File: config.mk
export PLATFORM = asap7
export DESIGN_NAME = ppu_vram_responder_flat
export DESIGN_NICKNAME = d
export VERILOG_FILES = /design/src/rtl/ppu_vram_responder_if.sv /design/src/rtl/ppu_vram_responder.sv /design/src/flat_wrapper.sv
export SDC_FILE = /design/constraint.sdc
export NUM_CORES = 1
export LEC_CHECK = 0
export BUFFER_PORTS_ARGS = -buffer_cell BUFx2_ASAP7_75t_R
export CORE_ASPECT_RATIO = 1.1
export CORE_MARGIN = 2.5
export CORE_UTILIZATION = 45
export CORNER = BC
export CTS_BUF_LIST = BUFx4_ASAP7_75t_R
export DETAILED_ROUTE_END_ITERATION = 16
export HOLD_SLACK_MARGIN = 10.0
export PLACE_DENSITY = 0.79
export SKIP_CTS_REPAIR_TIMING = 1
export SLEW_MARGIN = 20
export SYNTH_ARGS = -nofsm -noshare
export SYNTH_HDL_FRONTEND = slang
export SYNTH_SLANG_ARGS = --single-unit
File: constraint.sdc
# times in ps, capacitances in fF
create_clock -name clk_in -period 235 [get_ports clk_in]
set_input_delay 11.75 -clock clk_in [delete_from_list [all_inputs] [get_ports clk_in]]
set_output_delay 11.75 -clock clk_in [all_outputs]
set_load 0.5 [all_outputs]
File: src/rtl/ppu_vram_responder_if.sv
// Bundle of the pixel-pipeline, sprite-flag, CPU and BRAM signals served by
// ppu_vram_responder. The slave modport is the responder's view and the
// master modport is the view of everything around it.
//
// Handshake semantics: every request (addr_valid_in, flag_request_in,
// cpu_rd_in/cpu_wr_in) is level-held with a stable address until its one-cycle
// response pulse (data_valid_out, valid_flags_out, cpu_ack_out) and is dropped
// in the following cycle. A request still high once the channel is idle again
// counts as a new request.
interface ppu_vram_responder_if;
  logic [15:0] addr_in;
  logic        addr_valid_in;
  logic [7:0]  data_out;
  logic        data_valid_out;
  logic [15:0] flag_addr_in;
  logic        flag_request_in;
  logic [7:0]  sprite_flags_out;
  logic        valid_flags_out;
  logic [15:0] cpu_addr_in;
  logic        cpu_rd_in;
  logic        cpu_wr_in;
  logic [7:0]  cpu_data_in;
  logic [7:0]  cpu_data_out;
  logic        cpu_ack_out;
  logic [1:0]  ppu_mode_in;
  logic        lcd_on_in;
  logic [12:0] vram_addr_out;
  logic        vram_we_out;
  logic [7:0]  vram_din_out;
  logic [7:0]  vram_dout_in;
  logic [7:0]  oam_addr_out;
  logic        oam_we_out;
  logic [7:0]  oam_din_out;
  logic [7:0]  oam_dout_in;
  logic [1:0]  vram_state_dbg;
  logic [1:0]  oam_state_dbg;

  modport slave (
    input  addr_in, addr_valid_in, flag_addr_in, flag_request_in,
    input  cpu_addr_in, cpu_rd_in, cpu_wr_in, cpu_data_in,
    input  ppu_mode_in, lcd_on_in, vram_dout_in, oam_dout_in,
    output data_out, data_valid_out, sprite_flags_out, valid_flags_out,
    output cpu_data_out, cpu_ack_out,
    output vram_addr_out, vram_we_out, vram_din_out,
    output oam_addr_out, oam_we_out, oam_din_out,
    output vram_state_dbg, oam_state_dbg
  );

  modport master (
    output addr_in, addr_valid_in, flag_addr_in, flag_request_in,
    output cpu_addr_in, cpu_rd_in, cpu_wr_in, cpu_data_in,
    output ppu_mode_in, lcd_on_in, vram_dout_in, oam_dout_in,
    input  data_out, data_valid_out, sprite_flags_out, valid_flags_out,
    input  cpu_data_out, cpu_ack_out,
    input  vram_addr_out, vram_we_out, vram_din_out,
    input  oam_addr_out, oam_we_out, oam_din_out,
    input  vram_state_dbg, oam_state_dbg
  );
endinterface

File: src/rtl/ppu_vram_responder.sv
// VRAM/OAM responder: two independent single-outstanding channels, each the
// sole owner of one single-port BRAM, arbitrating a PPU requester against the
// CPU with DMG-style mode blocking.

// One BRAM channel. PPU request wins over CPU in IDLE. Accesses that must not
// touch the BRAM (out of range, blocked, unmapped) bypass it but keep the
// normal response timing: PPU reads still pulse at A+2+READ_LATENCY, CPU
// bypasses ack at A+1 through the WRITE state.
module ppu_vram_responder_chan #(
  parameter int AW           = 13,
  parameter int READ_LATENCY = 2
) (
  input  logic          clk,
  input  logic          rst_n,
  input  logic          ppu_req,
  input  logic          ppu_hit,
  input  logic [AW-1:0] ppu_idx,
  input  logic          cpu_req,
  input  logic          cpu_wr,
  input  logic          cpu_hit,
  input  logic          cpu_blocked,
  input  logic [AW-1:0] cpu_idx,
  input  logic [7:0]    cpu_wdata,
  input  logic [7:0]    bram_dout,
  output logic [AW-1:0] bram_addr,
  output logic          bram_we,
  output logic [7:0]    bram_din,
  output logic [7:0]    ppu_data,
  output logic          ppu_valid,
  output logic [7:0]    cpu_data,
  output logic          cpu_ack,
  output logic          cpu_dvalid,
  output logic [1:0]    state_dbg
);
  localparam int CW = $clog2(READ_LATENCY + 2);

  typedef enum logic [1:0] {IDLE = 2'd0, READ = 2'd1, RESP = 2'd2, WRITE = 2'd3} state_t;

  state_t        state;
  logic [CW-1:0] cnt;
  logic          owner_cpu;
  logic          use_bram;
  logic [7:0]    rd_value;

  assign state_dbg = state;
  assign rd_value  = use_bram ? bram_dout : 8'hFF;

  // Channel FSM with registered BRAM controls and response pulses.
  always_ff @(posedge clk or negedge rst_n) begin
    if (!rst_n) begin
      state      <= IDLE;
      cnt        <= '0;
      owner_cpu  <= 1'b0;
      use_bram   <= 1'b0;
      bram_addr  <= '0;
      bram_we    <= 1'b0;
      bram_din   <= 8'h00;
      ppu_data   <= 8'h00;
      ppu_valid  <= 1'b0;
      cpu_data   <= 8'h00;
      cpu_ack    <= 1'b0;
      cpu_dvalid <= 1'b0;
    end else begin
      bram_we    <= 1'b0;
      ppu_valid  <= 1'b0;
      cpu_ack    <= 1'b0;
      cpu_dvalid <= 1'b0;
      case (state)
        IDLE: begin
          if (ppu_req) begin
            owner_cpu <= 1'b0;
            use_bram  <= ppu_hit;
            if (ppu_hit) bram_addr <= ppu_idx;
            cnt   <= '0;
            state <= READ;
          end else if (cpu_req) begin
            owner_cpu <= 1'b1;
            if (cpu_wr) begin
              // Blocked or unmapped writes are acked and dropped.
              if (cpu_hit && !cpu_blocked) begin
                bram_addr <= cpu_idx;
                bram_din  <= cpu_wdata;
                bram_we   <= 1'b1;
              end
              cpu_ack <= 1'b1;
              state   <= WRITE;
            end else if (cpu_hit && !cpu_blocked) begin
              use_bram  <= 1'b1;
              bram_addr <= cpu_idx;
              cnt       <= '0;
              state     <= READ;
            end else begin
              cpu_data   <= 8'hFF;
              cpu_ack    <= 1'b1;
              cpu_dvalid <= 1'b1;
              state      <= WRITE;
            end
          end
        end
        READ: begin
          if (cnt == CW'(READ_LATENCY)) begin
            if (owner_cpu) begin
              cpu_data   <= rd_value;
              cpu_ack    <= 1'b1;
              cpu_dvalid <= 1'b1;
            end else begin
              ppu_data  <= rd_value;
              ppu_valid <= 1'b1;
            end
            state <= RESP;
          end else begin
            cnt <= cnt + 1'b1;
          end
        end
        RESP:    state <= IDLE;
        WRITE:   state <= IDLE;
        default: state <= IDLE;
      endcase
    end
  end
endmodule

module ppu_vram_responder #(
  parameter int READ_LATENCY = 2
) (
  input  logic                 clk_in,
  input  logic                 rst_in,
  ppu_vram_responder_if.slave  bus
);
  logic       pix_in_vram, flag_in_oam, cpu_in_vram, cpu_in_oam;
  logic       cpu_req, vram_blocked, oam_blocked;
  logic [7:0] v_cpu_data, o_cpu_data;
  logic       v_cpu_ack, o_cpu_ack, v_cpu_dvalid, o_cpu_dvalid;
  logic [7:0] cpu_data_hold, cpu_data_next;

  assign pix_in_vram  = (bus.addr_in[15:13] == 3'b100);
  assign flag_in_oam  = (bus.flag_addr_in[15:8] == 8'hFE) && (bus.flag_addr_in[7:0] < 8'hA0);
  assign cpu_in_vram  = (bus.cpu_addr_in[15:13] == 3'b100);
  assign cpu_in_oam   = (bus.cpu_addr_in[15:8] == 8'hFE) && (bus.cpu_addr_in[7:0] < 8'hA0);
  assign cpu_req      = bus.cpu_rd_in | bus.cpu_wr_in;
  assign vram_blocked = bus.lcd_on_in && (bus.ppu_mode_in == 2'd3);
  assign oam_blocked  = bus.lcd_on_in && bus.ppu_mode_in[1];

  // The VRAM channel also owns CPU accesses that decode to neither BRAM;
  // with cpu_hit low they take the 1-cycle bypass ack.
  ppu_vram_responder_chan #(.AW(13), .READ_LATENCY(READ_LATENCY)) u_vram (
    .clk         (clk_in),
    .rst_n       (rst_in),
    .ppu_req     (bus.addr_valid_in),
    .ppu_hit     (pix_in_vram),
    .ppu_idx     (bus.addr_in[12:0]),
    .cpu_req     (cpu_req && !cpu_in_oam),
    .cpu_wr      (bus.cpu_wr_in),
    .cpu_hit     (cpu_in_vram),
    .cpu_blocked (vram_blocked),
    .cpu_idx     (bus.cpu_addr_in[12:0]),
    .cpu_wdata   (bus.cpu_data_in),
    .bram_dout   (bus.vram_dout_in),
    .bram_addr   (bus.vram_addr_out),
    .bram_we     (bus.vram_we_out),
    .bram_din    (bus.vram_din_out),
    .ppu_data    (bus.data_out),
    .ppu_valid   (bus.data_valid_out),
    .cpu_data    (v_cpu_data),
    .cpu_ack     (v_cpu_ack),
    .cpu_dvalid  (v_cpu_dvalid),
    .state_dbg   (bus.vram_state_dbg)
  );

  ppu_vram_responder_chan #(.AW(8), .READ_LATENCY(READ_LATENCY)) u_oam (
    .clk         (clk_in),
    .rst_n       (rst_in),
    .ppu_req     (bus.flag_request_in),
    .ppu_hit     (flag_in_oam),
    .ppu_idx     (bus.flag_addr_in[7:0]),
    .cpu_req     (cpu_req && cpu_in_oam),
    .cpu_wr      (bus.cpu_wr_in),
    .cpu_hit     (1'b1),
    .cpu_blocked (oam_blocked),
    .cpu_idx     (bus.cpu_addr_in[7:0]),
    .cpu_wdata   (bus.cpu_data_in),
    .bram_dout   (bus.oam_dout_in),
    .bram_addr   (bus.oam_addr_out),
    .bram_we     (bus.oam_we_out),
    .bram_din    (bus.oam_din_out),
    .ppu_data    (bus.sprite_flags_out),
    .ppu_valid   (bus.valid_flags_out),
    .cpu_data    (o_cpu_data),
    .cpu_ack     (o_cpu_ack),
    .cpu_dvalid  (o_cpu_dvalid),
    .state_dbg   (bus.oam_state_dbg)
  );

  // Only one CPU access is ever in flight, so the acking channel owns the
  // CPU data bus for that cycle; otherwise the last delivered value is held.
  always_comb begin
    cpu_data_next = cpu_data_hold;
    if (v_cpu_dvalid)      cpu_data_next = v_cpu_data;
    else if (o_cpu_dvalid) cpu_data_next = o_cpu_data;
  end

  // Remember the last CPU read value shown on cpu_data_out.
  always_ff @(posedge clk_in or negedge rst_in) begin
    if (!rst_in) cpu_data_hold <= 8'h00;
    else         cpu_data_hold <= cpu_data_next;
  end

  assign bus.cpu_data_out = cpu_data_next;
  assign bus.cpu_ack_out  = v_cpu_ack | o_cpu_ack;
endmodule

File: src/flat_wrapper.sv
// flat-port wrapper written by rule: the top's interface ports become plain ports
module ppu_vram_responder_flat 
#(
  parameter int READ_LATENCY = 2
)
  (clk_in, rst_in, bus_addr_in, bus_addr_valid_in, bus_flag_addr_in, bus_flag_request_in, bus_cpu_addr_in, bus_cpu_rd_in, bus_cpu_wr_in, bus_cpu_data_in, bus_ppu_mode_in, bus_lcd_on_in, bus_vram_dout_in, bus_oam_dout_in, bus_data_out, bus_data_valid_out, bus_sprite_flags_out, bus_valid_flags_out, bus_cpu_data_out, bus_cpu_ack_out, bus_vram_addr_out, bus_vram_we_out, bus_vram_din_out, bus_oam_addr_out, bus_oam_we_out, bus_oam_din_out, bus_vram_state_dbg, bus_oam_state_dbg);
  ppu_vram_responder_if bus_i ();
  input  logic clk_in;
  input  logic rst_in;
  input wire logic [$bits(bus_i.addr_in)-1:0] bus_addr_in;
  input wire logic [$bits(bus_i.addr_valid_in)-1:0] bus_addr_valid_in;
  input wire logic [$bits(bus_i.flag_addr_in)-1:0] bus_flag_addr_in;
  input wire logic [$bits(bus_i.flag_request_in)-1:0] bus_flag_request_in;
  input wire logic [$bits(bus_i.cpu_addr_in)-1:0] bus_cpu_addr_in;
  input wire logic [$bits(bus_i.cpu_rd_in)-1:0] bus_cpu_rd_in;
  input wire logic [$bits(bus_i.cpu_wr_in)-1:0] bus_cpu_wr_in;
  input wire logic [$bits(bus_i.cpu_data_in)-1:0] bus_cpu_data_in;
  input wire logic [$bits(bus_i.ppu_mode_in)-1:0] bus_ppu_mode_in;
  input wire logic [$bits(bus_i.lcd_on_in)-1:0] bus_lcd_on_in;
  input wire logic [$bits(bus_i.vram_dout_in)-1:0] bus_vram_dout_in;
  input wire logic [$bits(bus_i.oam_dout_in)-1:0] bus_oam_dout_in;
  output wire logic [$bits(bus_i.data_out)-1:0] bus_data_out;
  output wire logic [$bits(bus_i.data_valid_out)-1:0] bus_data_valid_out;
  output wire logic [$bits(bus_i.sprite_flags_out)-1:0] bus_sprite_flags_out;
  output wire logic [$bits(bus_i.valid_flags_out)-1:0] bus_valid_flags_out;
  output wire logic [$bits(bus_i.cpu_data_out)-1:0] bus_cpu_data_out;
  output wire logic [$bits(bus_i.cpu_ack_out)-1:0] bus_cpu_ack_out;
  output wire logic [$bits(bus_i.vram_addr_out)-1:0] bus_vram_addr_out;
  output wire logic [$bits(bus_i.vram_we_out)-1:0] bus_vram_we_out;
  output wire logic [$bits(bus_i.vram_din_out)-1:0] bus_vram_din_out;
  output wire logic [$bits(bus_i.oam_addr_out)-1:0] bus_oam_addr_out;
  output wire logic [$bits(bus_i.oam_we_out)-1:0] bus_oam_we_out;
  output wire logic [$bits(bus_i.oam_din_out)-1:0] bus_oam_din_out;
  output wire logic [$bits(bus_i.vram_state_dbg)-1:0] bus_vram_state_dbg;
  output wire logic [$bits(bus_i.oam_state_dbg)-1:0] bus_oam_state_dbg;
  assign bus_i.addr_in = bus_addr_in;
  assign bus_i.addr_valid_in = bus_addr_valid_in;
  assign bus_i.flag_addr_in = bus_flag_addr_in;
  assign bus_i.flag_request_in = bus_flag_request_in;
  assign bus_i.cpu_addr_in = bus_cpu_addr_in;
  assign bus_i.cpu_rd_in = bus_cpu_rd_in;
  assign bus_i.cpu_wr_in = bus_cpu_wr_in;
  assign bus_i.cpu_data_in = bus_cpu_data_in;
  assign bus_i.ppu_mode_in = bus_ppu_mode_in;
  assign bus_i.lcd_on_in = bus_lcd_on_in;
  assign bus_i.vram_dout_in = bus_vram_dout_in;
  assign bus_i.oam_dout_in = bus_oam_dout_in;
  assign bus_data_out = bus_i.data_out;
  assign bus_data_valid_out = bus_i.data_valid_out;
  assign bus_sprite_flags_out = bus_i.sprite_flags_out;
  assign bus_valid_flags_out = bus_i.valid_flags_out;
  assign bus_cpu_data_out = bus_i.cpu_data_out;
  assign bus_cpu_ack_out = bus_i.cpu_ack_out;
  assign bus_vram_addr_out = bus_i.vram_addr_out;
  assign bus_vram_we_out = bus_i.vram_we_out;
  assign bus_vram_din_out = bus_i.vram_din_out;
  assign bus_oam_addr_out = bus_i.oam_addr_out;
  assign bus_oam_we_out = bus_i.oam_we_out;
  assign bus_oam_din_out = bus_i.oam_din_out;
  assign bus_vram_state_dbg = bus_i.vram_state_dbg;
  assign bus_oam_state_dbg = bus_i.oam_state_dbg;
  ppu_vram_responder #(.READ_LATENCY(READ_LATENCY)) u_core (.clk_in(clk_in), .rst_in(rst_in), .bus(bus_i));
endmodule
After elaboration in Yosys (flattened, before gate mapping)
Cells that the tools add are included.

word-level totals
  register bits = 97
  input bits = 81
  logic and storage cells = 208

operators by class
  bitwise logic cells = 7
  equality and inequality tests = 38
  reductions and logical operators = 34
  order comparisons = 2
  muxes and demuxes = 100
  $add $sub $neg = 2

operators by type and width
  kind                   count
  $mux W8                20
  $mux W13               4
  $mux W1                46
  $mux W2                20
  $ne A2 B2 Y1 const B   16
  $pmux W8 S2            2
  $reduce_and A5 Y1      4
  $ne A3 B3 Y1 const B   6
  $eq A8 B8 Y1 const B   2
  $lt A8 B8 Y1 const B   2
  $reduce_and A4 Y1      4
  $eq A2 B2 Y1 const B   7
  $reduce_and A7 Y1      2
  $pmux W2 S3            2
  $reduce_bool A2 Y1     5
  $pmux W1 S2            4
  $pmux W2 S2            2
  $reduce_and A2 Y1      4
  $logic_and A1 B1 Y1    7
  $eq A3 B3 Y1 const B   2
  $ne A2 B1 Y1 const B   3
  $reduce_and A3 Y1      2
  $not A1 Y1             5
  $add A2 B1 Y2 const B  2
  5 further kinds        10

Logic depth before layout (Yosys ltp)
Gate-level depths: netlist of the first run.

  depth in word-level cells = 9
  gate-level depth with buffers = 8
  depth with buffers taken out = 5

By module
Synthesis of the first run repeated with hierarchy kept, for this count alone.

unflattened totals
  cell total of the unflattened synthesis = 541
  area, all modules = 79.476 um2

by module, submodules not included
  module                                    cells an instance  times used  area each (um2)  sequential area each (um2)
  ppu_vram_responder_chan at u_core.u_vram  254                1           37.456           17.817
  ppu_vram_responder_chan at u_core.u_oam   220                1           33.024           15.921
  ppu_vram_responder                        67                 1           8.996            3.033

Worst setup path after synthesis of the first run
Ideal clock, no wire load.

  kind = register to register
  from = register u_core.u_vram.state[1] (netlist: u_core.u_vram.state_dbg[1])
  to = register u_core.u_vram.cpu_data[0]
  buffers on the path = 1
  arrival = 167.1 ps
  slack = 53.2 ps
  stages on the path, launching flop included = 7
  clock period less this slack = 181.8 ps
  cells stage by stage = DFFASRHQNx1 BUFx2 INVx2 OR5x1 OA31x2 INVx2 OA21x2

on the way
  longest elaborated chain between the ends = 3

ends and longest elaborated chain
  item                                                          RTL line                   RTL
  start: declaration                                            ppu_vram_responder.sv:39   state_t state;
  start signal: assignment                                      ppu_vram_responder.sv:51   state <= IDLE;
  start signal: assignment                                      ppu_vram_responder.sv:75   state <= READ;
  start signal: assignment                                      ppu_vram_responder.sv:86   state <= WRITE;
  $eq A2 B1 Y1 or $logic_not A2 Y1 (tied branches)              ppu_vram_responder.sv:68   case (state)
  $ne A2 B2 Y1 (no line) or $reduce_bool A2 Y1 (tied branches)  -
  $reduce_and A7 Y1 (no line)                                   -
  end signal: assignment                                        ppu_vram_responder.sv:103  cpu_data <= rd_value;
  end: declaration                                              ppu_vram_responder.sv:30   output logic [7:0] cpu_data,

Parallel ways exist; a longest one is shown, timed or not.
A chain may end at the register's enable or synchronous reset.

Worst setup path after layout of the first run
  from = register u_core.u_oam.cpu_dvalid
  to = output bus_cpu_data_out[2]

on the way
  longest elaborated chain between the ends = 2

ends and longest elaborated chain
  item                      RTL line                   RTL
  start: declaration        ppu_vram_responder.sv:32   output logic cpu_dvalid,
  start signal: assignment  ppu_vram_responder.sv:62   cpu_dvalid <= 1'b0;
  start signal: assignment  ppu_vram_responder.sv:67   cpu_dvalid <= 1'b0;
  start signal: assignment  ppu_vram_responder.sv:95   cpu_dvalid <= 1'b1;
  $mux W8                   ppu_vram_responder.sv:199  else if (o_cpu_dvalid) cpu_data_next = o_cpu_data;
  $mux W8                   ppu_vram_responder.sv:198  if (v_cpu_dvalid) cpu_data_next = v_cpu_data;
  end: declaration          flat_wrapper.sv:26         output wire logic [$bits(bus_i.cpu_data_out)-1:0] bus_cpu_data_out;

Every way passes these cells.

==> results of run 1 <==
-- Yosys cell counts (7+ instances only) --
cell type,n,area [um2]
OR3x1,10,0.8748
AND4x1,30,3.062
OA21x2,28,2.858
OA211x2,9,1.050
DFFASRHQNx1,97,36.77
AND3x1,17,1.487
AO21x1,32,2.799
INVx1,92,4.024
BUFx2,19,1.385
NAND2x1,69,6.036
AOI21x1,32,3.732
AND2x2,7,0.6124
NOR2x1,26,2.274
OR4x1,12,1.225
-- layout make-up --
class,count,area (um2),share of cell area
multi-input cells,301,30.11,0.2885
flip-flops and latches,97,36.77,0.3524
repair buffers,332,24.41,0.2339
inverters,96,4.257,0.04080
clock inverters,7,0.8456,0.008104
clock buffers,9,0.9185,0.008803
tie cells,97,4.243,0.04066
well taps,96,2.799,0.02683
-- flip-flops by register name (all words and copies together) (netlist names), 2 cells and up --
register                 flops
u_core.cpu_data_hold         8
u_core.u_oam.bram_addr       8
u_core.u_oam.bram_din        8
u_core.u_oam.cnt             2
u_core.u_oam.cpu_data        8
u_core.u_oam.ppu_data        8
u_core.u_oam.state_dbg       2
u_core.u_vram.bram_addr     13
u_core.u_vram.bram_din       8
u_core.u_vram.cnt            2
u_core.u_vram.cpu_data       8
u_core.u_vram.ppu_data       8
u_core.u_vram.state_dbg      2
-- metrics by stage --
step           instance area (um2)  hold WS, ps  std cells  total power [uW]
2_1_floorplan                77.55       -5.154        615              1847
6_report                     104.3       -4.286       1035              2682
5_1_grt                      104.3       -5.102       1035              2785
3_3_place_gp                 89.75        19.49        843              2180
3_5_place_dp                 89.75        20.46        843              2201
4_1_cts                      91.52       -34.55        859              2534
-- power groups by stage --
stage               sequential, uW  clock (uW)  combinational [uW]
CTS                           1130         350                1060
global route                  1140         369                1270
global placement              1140           0                1040
finish                        1130         348                1210
floorplan                     1080           0                 765
detailed placement            1140           0                1060
-- worst paths after layout --
| path | from | cells after the start | slack, ps | to |
|---|---|---|---|---|
| max in group asynchronous | rst_in | 7 | 155 | u_core.cpu_data_hold[3] |
| max reg2reg | u_core.u_vram.state_dbg[1] | 7 | 20 | u_core.u_vram.bram_addr[6] |
| max | u_core.u_oam.cpu_dvalid | 4 | 13 | bus_cpu_data_out[2] |
| min in group asynchronous | rst_in | 6 | 22 | u_core.u_oam.ppu_data[1] |
| min | bus_flag_addr_in[6] | 4 | -4 | u_core.u_oam.bram_addr[6] |
| min reg2reg | u_core.u_oam.cpu_data[5] | 1 | 40 | u_core.u_oam.cpu_data[5] |
-- cells in the final DEF (no fill, tap or decap), types with 5 or more instances in the layout --
cell type and n:
AND2x2 7, AND3x1 17, AND4x1 30, AO21x1 32, AOI21x1 32, BUFx2 326
BUFx4 9, DFFASRHQNx1 97, INVx1 92, INVx2 5, NAND2x1 69, NOR2x1 26
OA211x2 9, OA21x2 28, OR3x1 10, OR4x1 12, TIEHIx1 97
-- worst max-delay path, cell delays in order, from the launching register on --
cell	delay, ps
DFFASRHQNx1	84
NAND2x1	10
OA211x2	30
AO21x1	19
BUFx2	15
-- metal layers --
layer	up-vias	GRT usage
M7	-	0
M6	0	0
M5	2	0.03091
M4	93	0.05409
M3	424	0.1339
M2	3414	0.1277
M1	2438	-
-- cells by family after synthesis --
logic type / after synthesis
and+or+nand+nor: 184
AOI/OAI and AO/OA: 117
other: 1
buffers and inverters: 120
DFF: 97
==> results_dict.tcl, run 1 <==
set metrics [dict create \
    status "finished, violations left" \
    violations "hold timing" \
    drt-pass1-iter-count 4 \
    slew_headroom 0.5581 \
    grt_pass1_wl_um 2829 \
    grt_pass1_vias 5304 \
    diodes 0 \
    cts.sink_count 97 \
    dp_hpwl_um 1525 \
    worstSetupEndpointType "primary output" \
    synth_area_um2 73.35 \
    grt_max_degree 81 \
    arrival_ps 210 \
    wl_m4_um 304 \
    intPower_uw 1715 \
    wl_per_cell_um 2.017 \
    min_period_over_period 0.9431 \
    fin_crit_ps 221.6 \
    yosys.area_share.xor_xnor 0 \
    cp_max_fo 16 \
    clockRootBuffer "BUFx4" \
    pwr-share-seq 0.420 \
    cts_buffer_depth 2 \
    synth.distinct_cells 37 \
    synthArstFlopShare 1.000 \
    tritoncts "done" \
    setup_viol 0 \
    synth_seq_cells 97 \
    synthToLayoutAreaGrowth_pct 42.26 \
    syn_avg_cell_area_um2 0.1413 \
    vdd_ir_drop_max_mv 6.968 \
    h-tree-depth 3 \
    rsz0062_at_grt "false" \
    synth-compound-area-share 0.1749 \
    skew_ps 3.703 \
    clockPowerShare 0.130 \
    dpl_worst_slack_ps 37.79 \
    ys_seq_area_frac 0.5013 \
    syn_inst 519 \
    numPortBuffers 150 \
    chipHeight_um 18.39 \
    setup-tns-final_ps 0 \
    switchingPower_uw 967.2 \
    tightest_slew_ps 141.4 \
    vias 6371 \
    fillCellCount 746 \
    drt-total-wl_um 2088 \
    die_w_um 17.17 \
    route.m3.wl_um 1051 \
    clk_pin_slew_worst_paths_ps 23 \
    core_area_um2 156.8 \
    cts_buffers 9 \
    gr-total-overflow 0 \
    rows 48 \
    hold_violations 1 \
    io_pins 151 \
    whs_ps -4.286 \
    grt_usage 0.07019 \
    via_per_inst 6.156 \
    final_antenna_net_count 0 \
    die_area_um2 315.8 \
    clock.fmax_mhz 4512 \
    cp-start-kind "flop" \
    crit_type "reg -> out" \
    drt_iter0_markers 209 \
    synth-simple-area-share 0.2355 \
    place_congestion 0.5733 \
    report.final.slew_viol_count 0 \
    final_util 0.6656 \
    wirelength_m2_um 635 \
    drive_gt1_frac 0.4345 \
    synth_ff_type "DFFASRHQNx1" \
    switching_share 0.3606 \
    ys.warnings.count 1 \
    route.detailed.drc 0 \
    insertion_delay_ps 50 \
    cp.required_ps 223 \
    start_util 0.4679 \
    worst_slack_ps 13.37 \
    drv_cap 0 \
    comb_power_share 0.450 \
    p_leak_uw 0.05404 \
    synth_comb_area_leader "simple AND/OR/NAND/NOR gates" \
    synthAdderAreaFrac 0 \
    powerDensity_nw_per_um2 25700 \
    layout.nets 1015 \
    min_path_type "in -> reg" \
]
Note: power is estimated with default switching activity, not from simulation.
==> inputs of run 2 (changes only) <==
--- a/config.mk
+++ b/config.mk
@@ -14,6 +14,7 @@
 export DETAILED_ROUTE_END_ITERATION = 16
 export HOLD_SLACK_MARGIN = 10.0
 export PLACE_DENSITY = 0.79
+export REMOVE_ABC_BUFFERS = 1
 export SKIP_CTS_REPAIR_TIMING = 1
 export SLEW_MARGIN = 20
 export SYNTH_ARGS = -nofsm -noshare
==> results_dict.tcl, run 2 (same netlist as run 1, synthesis figures left out) <==
set metrics [dict create \
    vias 6344 \
    cp.required_ps 223 \
    tightest_slew_ps 105.6 \
    grt_pass1_wl_um 2810 \
    via_per_inst 6.118 \
    die_area_um2 315.8 \
    fin_crit_ps 224.1 \
    grt_max_degree 55 \
    powerDensity_nw_per_um2 25480 \
    rows 48 \
    gr-total-overflow 0 \
    hold_violations 0 \
    layout.nets 1017 \
    numPortBuffers 150 \
    top_usage_layer "M2" \
    arrival_ps 212 \
    stdcell_count 1037 \
    drt_iter0_markers 160 \
    max_stage_delay_ps 85 \
    r2r_setup_slack_ps 15 \
    final_antenna_net_count 0 \
    whs_ps 2.724 \
    io_pins 151 \
    cp_cell_sequence "NAND2x1 > OA211x2 > AO21x1 > BUFx2" \
    p_leak_uw 0.05404 \
    mostFrequentLayoutCells "BUFx2 (325), DFFASRHQNx1 (97), TIEHIx1 (97)" \
    setup-tns-final_ps 0 \
    dp_hpwl_um 1518 \
    place_congestion 0.5720 \
    cp_max_fo 16 \
    report.final.slew_viol_count 0 \
    core_area_um2 156.8 \
    drv_cap 0 \
    tritoncts "done" \
    skew_ps 3.504 \
    cp_slowest_cell "DFFASRHQNx1" \
    drt-total-wl_um 2047 \
    cp-start-kind "flop" \
    start_util 0.4679 \
    cts_buffer_depth 2 \
    cts_buffers 9 \
    hold_depth 5 \
    status "completed" \
    drt-pass1-iter-count 4 \
    grt.m3_usage 0.1318 \
    reg2regPathDepth 7 \
    clk_pin_slew_worst_paths_ps 22 \
    cts.sink_count 97 \
    use_m2 0.1336 \
    diodes 0 \
    die_w_um 17.17 \
    min_path_type "in -> reg" \
    worstSetupEndpointType "primary output" \
    clockRootBuffer "BUFx4" \
    drive_gt1_frac 0.4357 \
    chipHeight_um 18.39 \
    grt_pass1_vias 5365 \
    min_period_over_period 0.9535 \
    grtUsagem4 0.04602 \
    grt_usage 0.06944 \
    wl_per_cell_um 1.974 \
    rsz0062_at_grt "false" \
    crit_type "reg -> out" \
    vdd_ir_drop_max_mv 6.473 \
    clock.fmax_mhz 4463 \
    top_register "u_core.u_vram.bram_addr" \
    h-tree-depth 3 \
    route.detailed.drc 0 \
    insertion_delay_ps 50 \
    setup_viol 0 \
    largest_reg_flops 13 \
    place_inst 846 \
    layout_commonest_cell "BUFx2" \
    synthToLayoutAreaGrowth_pct 41.96 \
    slew_headroom 0.6699 \
]
## run 2: report_power, final
group / switching [uW] / total [uW] / internal [uW] / leakage (uW)
Sequential: 187 / 1130 / 942 / 0.0118
Combinational: 544 / 1200 / 659 / 0.0412
Clock: 215 / 321 / 106 / 0.00101
## run 2: worst paths after layout
path                                             from                          to
setup / recovery              u_core.u_oam.cpu_dvalid         bus_cpu_data_out[1]
hold / removal                         bus_addr_in[8]  u_core.u_vram.bram_addr[8]
setup reg to reg           u_core.u_vram.state_dbg[1]  u_core.u_vram.bram_addr[3]
hold reg to reg              u_core.u_oam.cpu_data[6]    u_core.u_oam.cpu_data[6]
max in group asynchronous                      rst_in   u_core.u_vram.bram_din[3]
min in group asynchronous                      rst_in    u_core.u_oam.cpu_data[2]
## run 2: stage by stage
| step | worst slack (ps) | total power [uW] | instance area, um2 | util |
|---|---|---|---|---|
| after floorplan | 24.52 | 1807 | 75.38 | - |
| after global placement | 44.10 | 2182 | 89.96 | 0.5738 |
| final | 10.93 | 2653 | 104.1 | 0.6642 |
| after CTS | 10.87 | 2511 | 91.37 | 0.5829 |
| after global routing | 2.709 | 2756 | 104.1 | 0.6642 |
| after detailed placement | 39.03 | 2204 | 89.96 | 0.5738 |
## run 2: cell type report
| type | count | area (um2) |
|---|---|---|
| Sequential cell | 97 | 36.77 |
| Tie cell | 97 | 4.243 |
| Timing Repair Buffer | 334 | 24.54 |
| Fill cell | 806 | 52.63 |
| Inverter | 96 | 4.257 |
| Tap cell | 96 | 2.799 |
| Clock inverter | 7 | 0.4957 |
| Multi-Input combinational cell | 301 | 30.11 |
| Clock buffer | 9 | 0.9185 |
## run 2: critical path: cells and delay by family, from the launching register on
kind | cells | cell delay, ps
flops | 1 | 85
buf+inv | 1 | 16
simple gates | 1 | 11
compound gates | 2 | 49
## run 2: routing by layer
layer  wire, um  part of all wire  up-vias
M7            0                 0        -
M6            3            0.0015        0
M5          111             0.054        2
M4          292              0.14       93
M3         1012              0.49      401
M2          626              0.31     3406
M1            -                 -     2442
==> inputs of run 3 (changes only) <==
--- a/config.mk
+++ b/config.mk
@@ -5,15 +5,15 @@
 export SDC_FILE = /design/constraint.sdc
 export NUM_CORES = 1
 export LEC_CHECK = 0
-export BUFFER_PORTS_ARGS = -buffer_cell BUFx2_ASAP7_75t_R
 export CORE_ASPECT_RATIO = 1.1
 export CORE_MARGIN = 2.5
 export CORE_UTILIZATION = 45
 export CORNER = BC
 export CTS_BUF_LIST = BUFx4_ASAP7_75t_R
 export DETAILED_ROUTE_END_ITERATION = 16
+export DONT_BUFFER_PORTS = 1
 export HOLD_SLACK_MARGIN = 10.0
-export PLACE_DENSITY = 0.79
+export PLACE_DENSITY = 0.7
 export REMOVE_ABC_BUFFERS = 1
 export SKIP_CTS_REPAIR_TIMING = 1
 export SLEW_MARGIN = 20
==> results_dict.tcl, run 3 (same netlist as run 1, synthesis figures left out) <==
set metrics [dict create \
    wl_per_cell_um 2.221 \
    final_area_um2 90.91 \
    largest_reg_flops 13 \
    drive_gt1_frac 0.2967 \
    route.m3.wl_um 893 \
    fillCellCount 842 \
    p_leak_uw 0.04614 \
    core_area_um2 156.8 \
    violations "hold timing" \
    cp_slowest_cell "DFFASRHQNx1" \
    dpl_cell_area_um2 78.53 \
    cp_max_fo 16 \
    clk_pin_slew_worst_paths_ps 23 \
    final_antenna_net_count 0 \
    mostFrequentLayoutCells "BUFx2 (142), DFFASRHQNx1 (97), TIEHIx1 (97)" \
    grt_usage 0.06541 \
    path_buf_inv 2 \
    route.detailed.drc 0 \
    place_inst 691 \
    min-delay-start "bus_flag_addr_in[5]" \
    drt-total-wl_um 1890 \
    cts.sink_count 97 \
    die_w_um 17.17 \
    clock.fmax_mhz 4697 \
    drt-pass1-iter-count 4 \
    fin_crit_ps 212.9 \
    critPathTopFamily "simple AND/OR/NAND/NOR gates" \
    cts_buffers 9 \
    setup_viol 0 \
    tritoncts "done" \
    slew_headroom 0.4030 \
    numPortBuffers 0 \
    p_total_uw 2445 \
    layout.nets 831 \
    status "finished, violations left" \
    rows 48 \
    io_pins 151 \
    top_register "u_core.u_vram.bram_addr" \
    h-tree-depth 3 \
    cts_buffer_depth 2 \
    via_per_inst 6.603 \
    drv_cap 0 \
    drt_iter0_markers 159 \
    synthToLayoutAreaGrowth_pct 23.93 \
    place_congestion 0.5606 \
    min_path_type "in -> reg" \
    arrival_ps 259 \
    grt_max_degree 98 \
    die_area_um2 315.8 \
    cp-startpoint "u_core.u_vram.state_dbg[1]" \
    vias 5619 \
    report.final.slew_viol_count 0 \
    start_util 0.4679 \
    diodes 0 \
    crit_type "reg -> reg" \
    clockRootBuffer "BUFx4" \
    worstSetupEndpointType "flop" \
    vdd_ir_drop_max_mv 5.750 \
    hold_violations 32 \
    wirelength_m2_um 583 \
    grt_pass1_wl_um 2606 \
    final_util 0.5799 \
    rsz0062_at_grt "false" \
    rr_startpoint "u_core.u_vram.state_dbg[1]" \
    multi_input_area_um2 30.11 \
    gr-total-overflow 0 \
    grt_pass1_vias 4674 \
    cp_cell_sequence "NAND2x1 > AOI221x1 > BUFx3 > NAND2x2 > AOI21x1 > BUFx2" \
    powerDensity_nw_per_um2 26890 \
    layout_commonest_cell "BUFx2" \
    dp_hpwl_um 1398 \
    insertion_delay_ps 49 \
    tightest_slew_ps 191.0 \
    max_stage_delay_ps 63 \
    regArea_um2 36.77 \
    setup-tns-final_ps 0 \
    wl_m4_um 297 \
    cp-start-kind "flop" \
    skew_ps 3.197 \
    min_period_over_period 0.9059 \
    chipHeight_um 18.39 \
    whs_ps -19.06 \
    stdcell_count 851 \
    cp.required_ps 281 \
]
## run 3: cell types whose count changed in the layout (fill, tap and decap cells not counted), sizes merged
cell,delta
BUF,-186
CKINVDC,+1
INV,-1
## run 3: power by group
part / switching (uW) / internal [uW]
Clock: 221 / 109
Sequential: 183 / 943
Combinational: 483 / 506
Total: 887 / 1560
## run 3: worst reg2reg max path, delay by kind of cell, from the launching register on
kind / cells / stage delay, ps
simple gates: 2 / 71
compound gates: 2 / 31
buf+inv: 2 / 45
flops: 1 / 63
## run 3: area by class of cell
type	count	share of cell area
Inverter	96	0.04683
Clock inverter	7	0.008340
Clock buffer	9	0.01010
Tie cell	97	0.04667
Multi-Input combinational cell	301	0.3312
Timing Repair Buffer	148	0.1216
Tap cell	96	0.03079
Sequential cell	97	0.4045
## run 3: routing by layer
metal  global-route usage  up-vias  share of wire
M1                      -     2070              -
M2                 0.1167     3041           0.31
M3                 0.1180      410           0.47
M4                0.05715       98           0.16
M5                0.03356        0          0.061
M6                      0        0              0
M7                      0        -              0
## run 3: path summary, 6_finish.rpt
path	slack (ps)	to	cells after the start
min in group asynchronous	12	u_core.u_oam.ppu_data[3]	5
max in group asynchronous	157	u_core.u_vram.use_bram	5
worst min-delay path	-19	u_core.u_oam.bram_addr[5]	3
worst min register to register	40	u_core.u_oam.bram_addr[4]	1
worst max register to register	22	u_core.u_vram.bram_addr[6]	6
worst max-delay path	22	u_core.u_vram.bram_addr[6]	6
## run 3: metrics by stage
stage / hold WS [ps] / setup WS (ps)
final: -19.06 / 22.10
after global routing: -21.71 / 15.58
after global placement: 2.707 / 40.94
after floorplan: -5.154 / 24.52
after CTS: -57.26 / 26.47
after detailed placement: 2.735 / 35.84
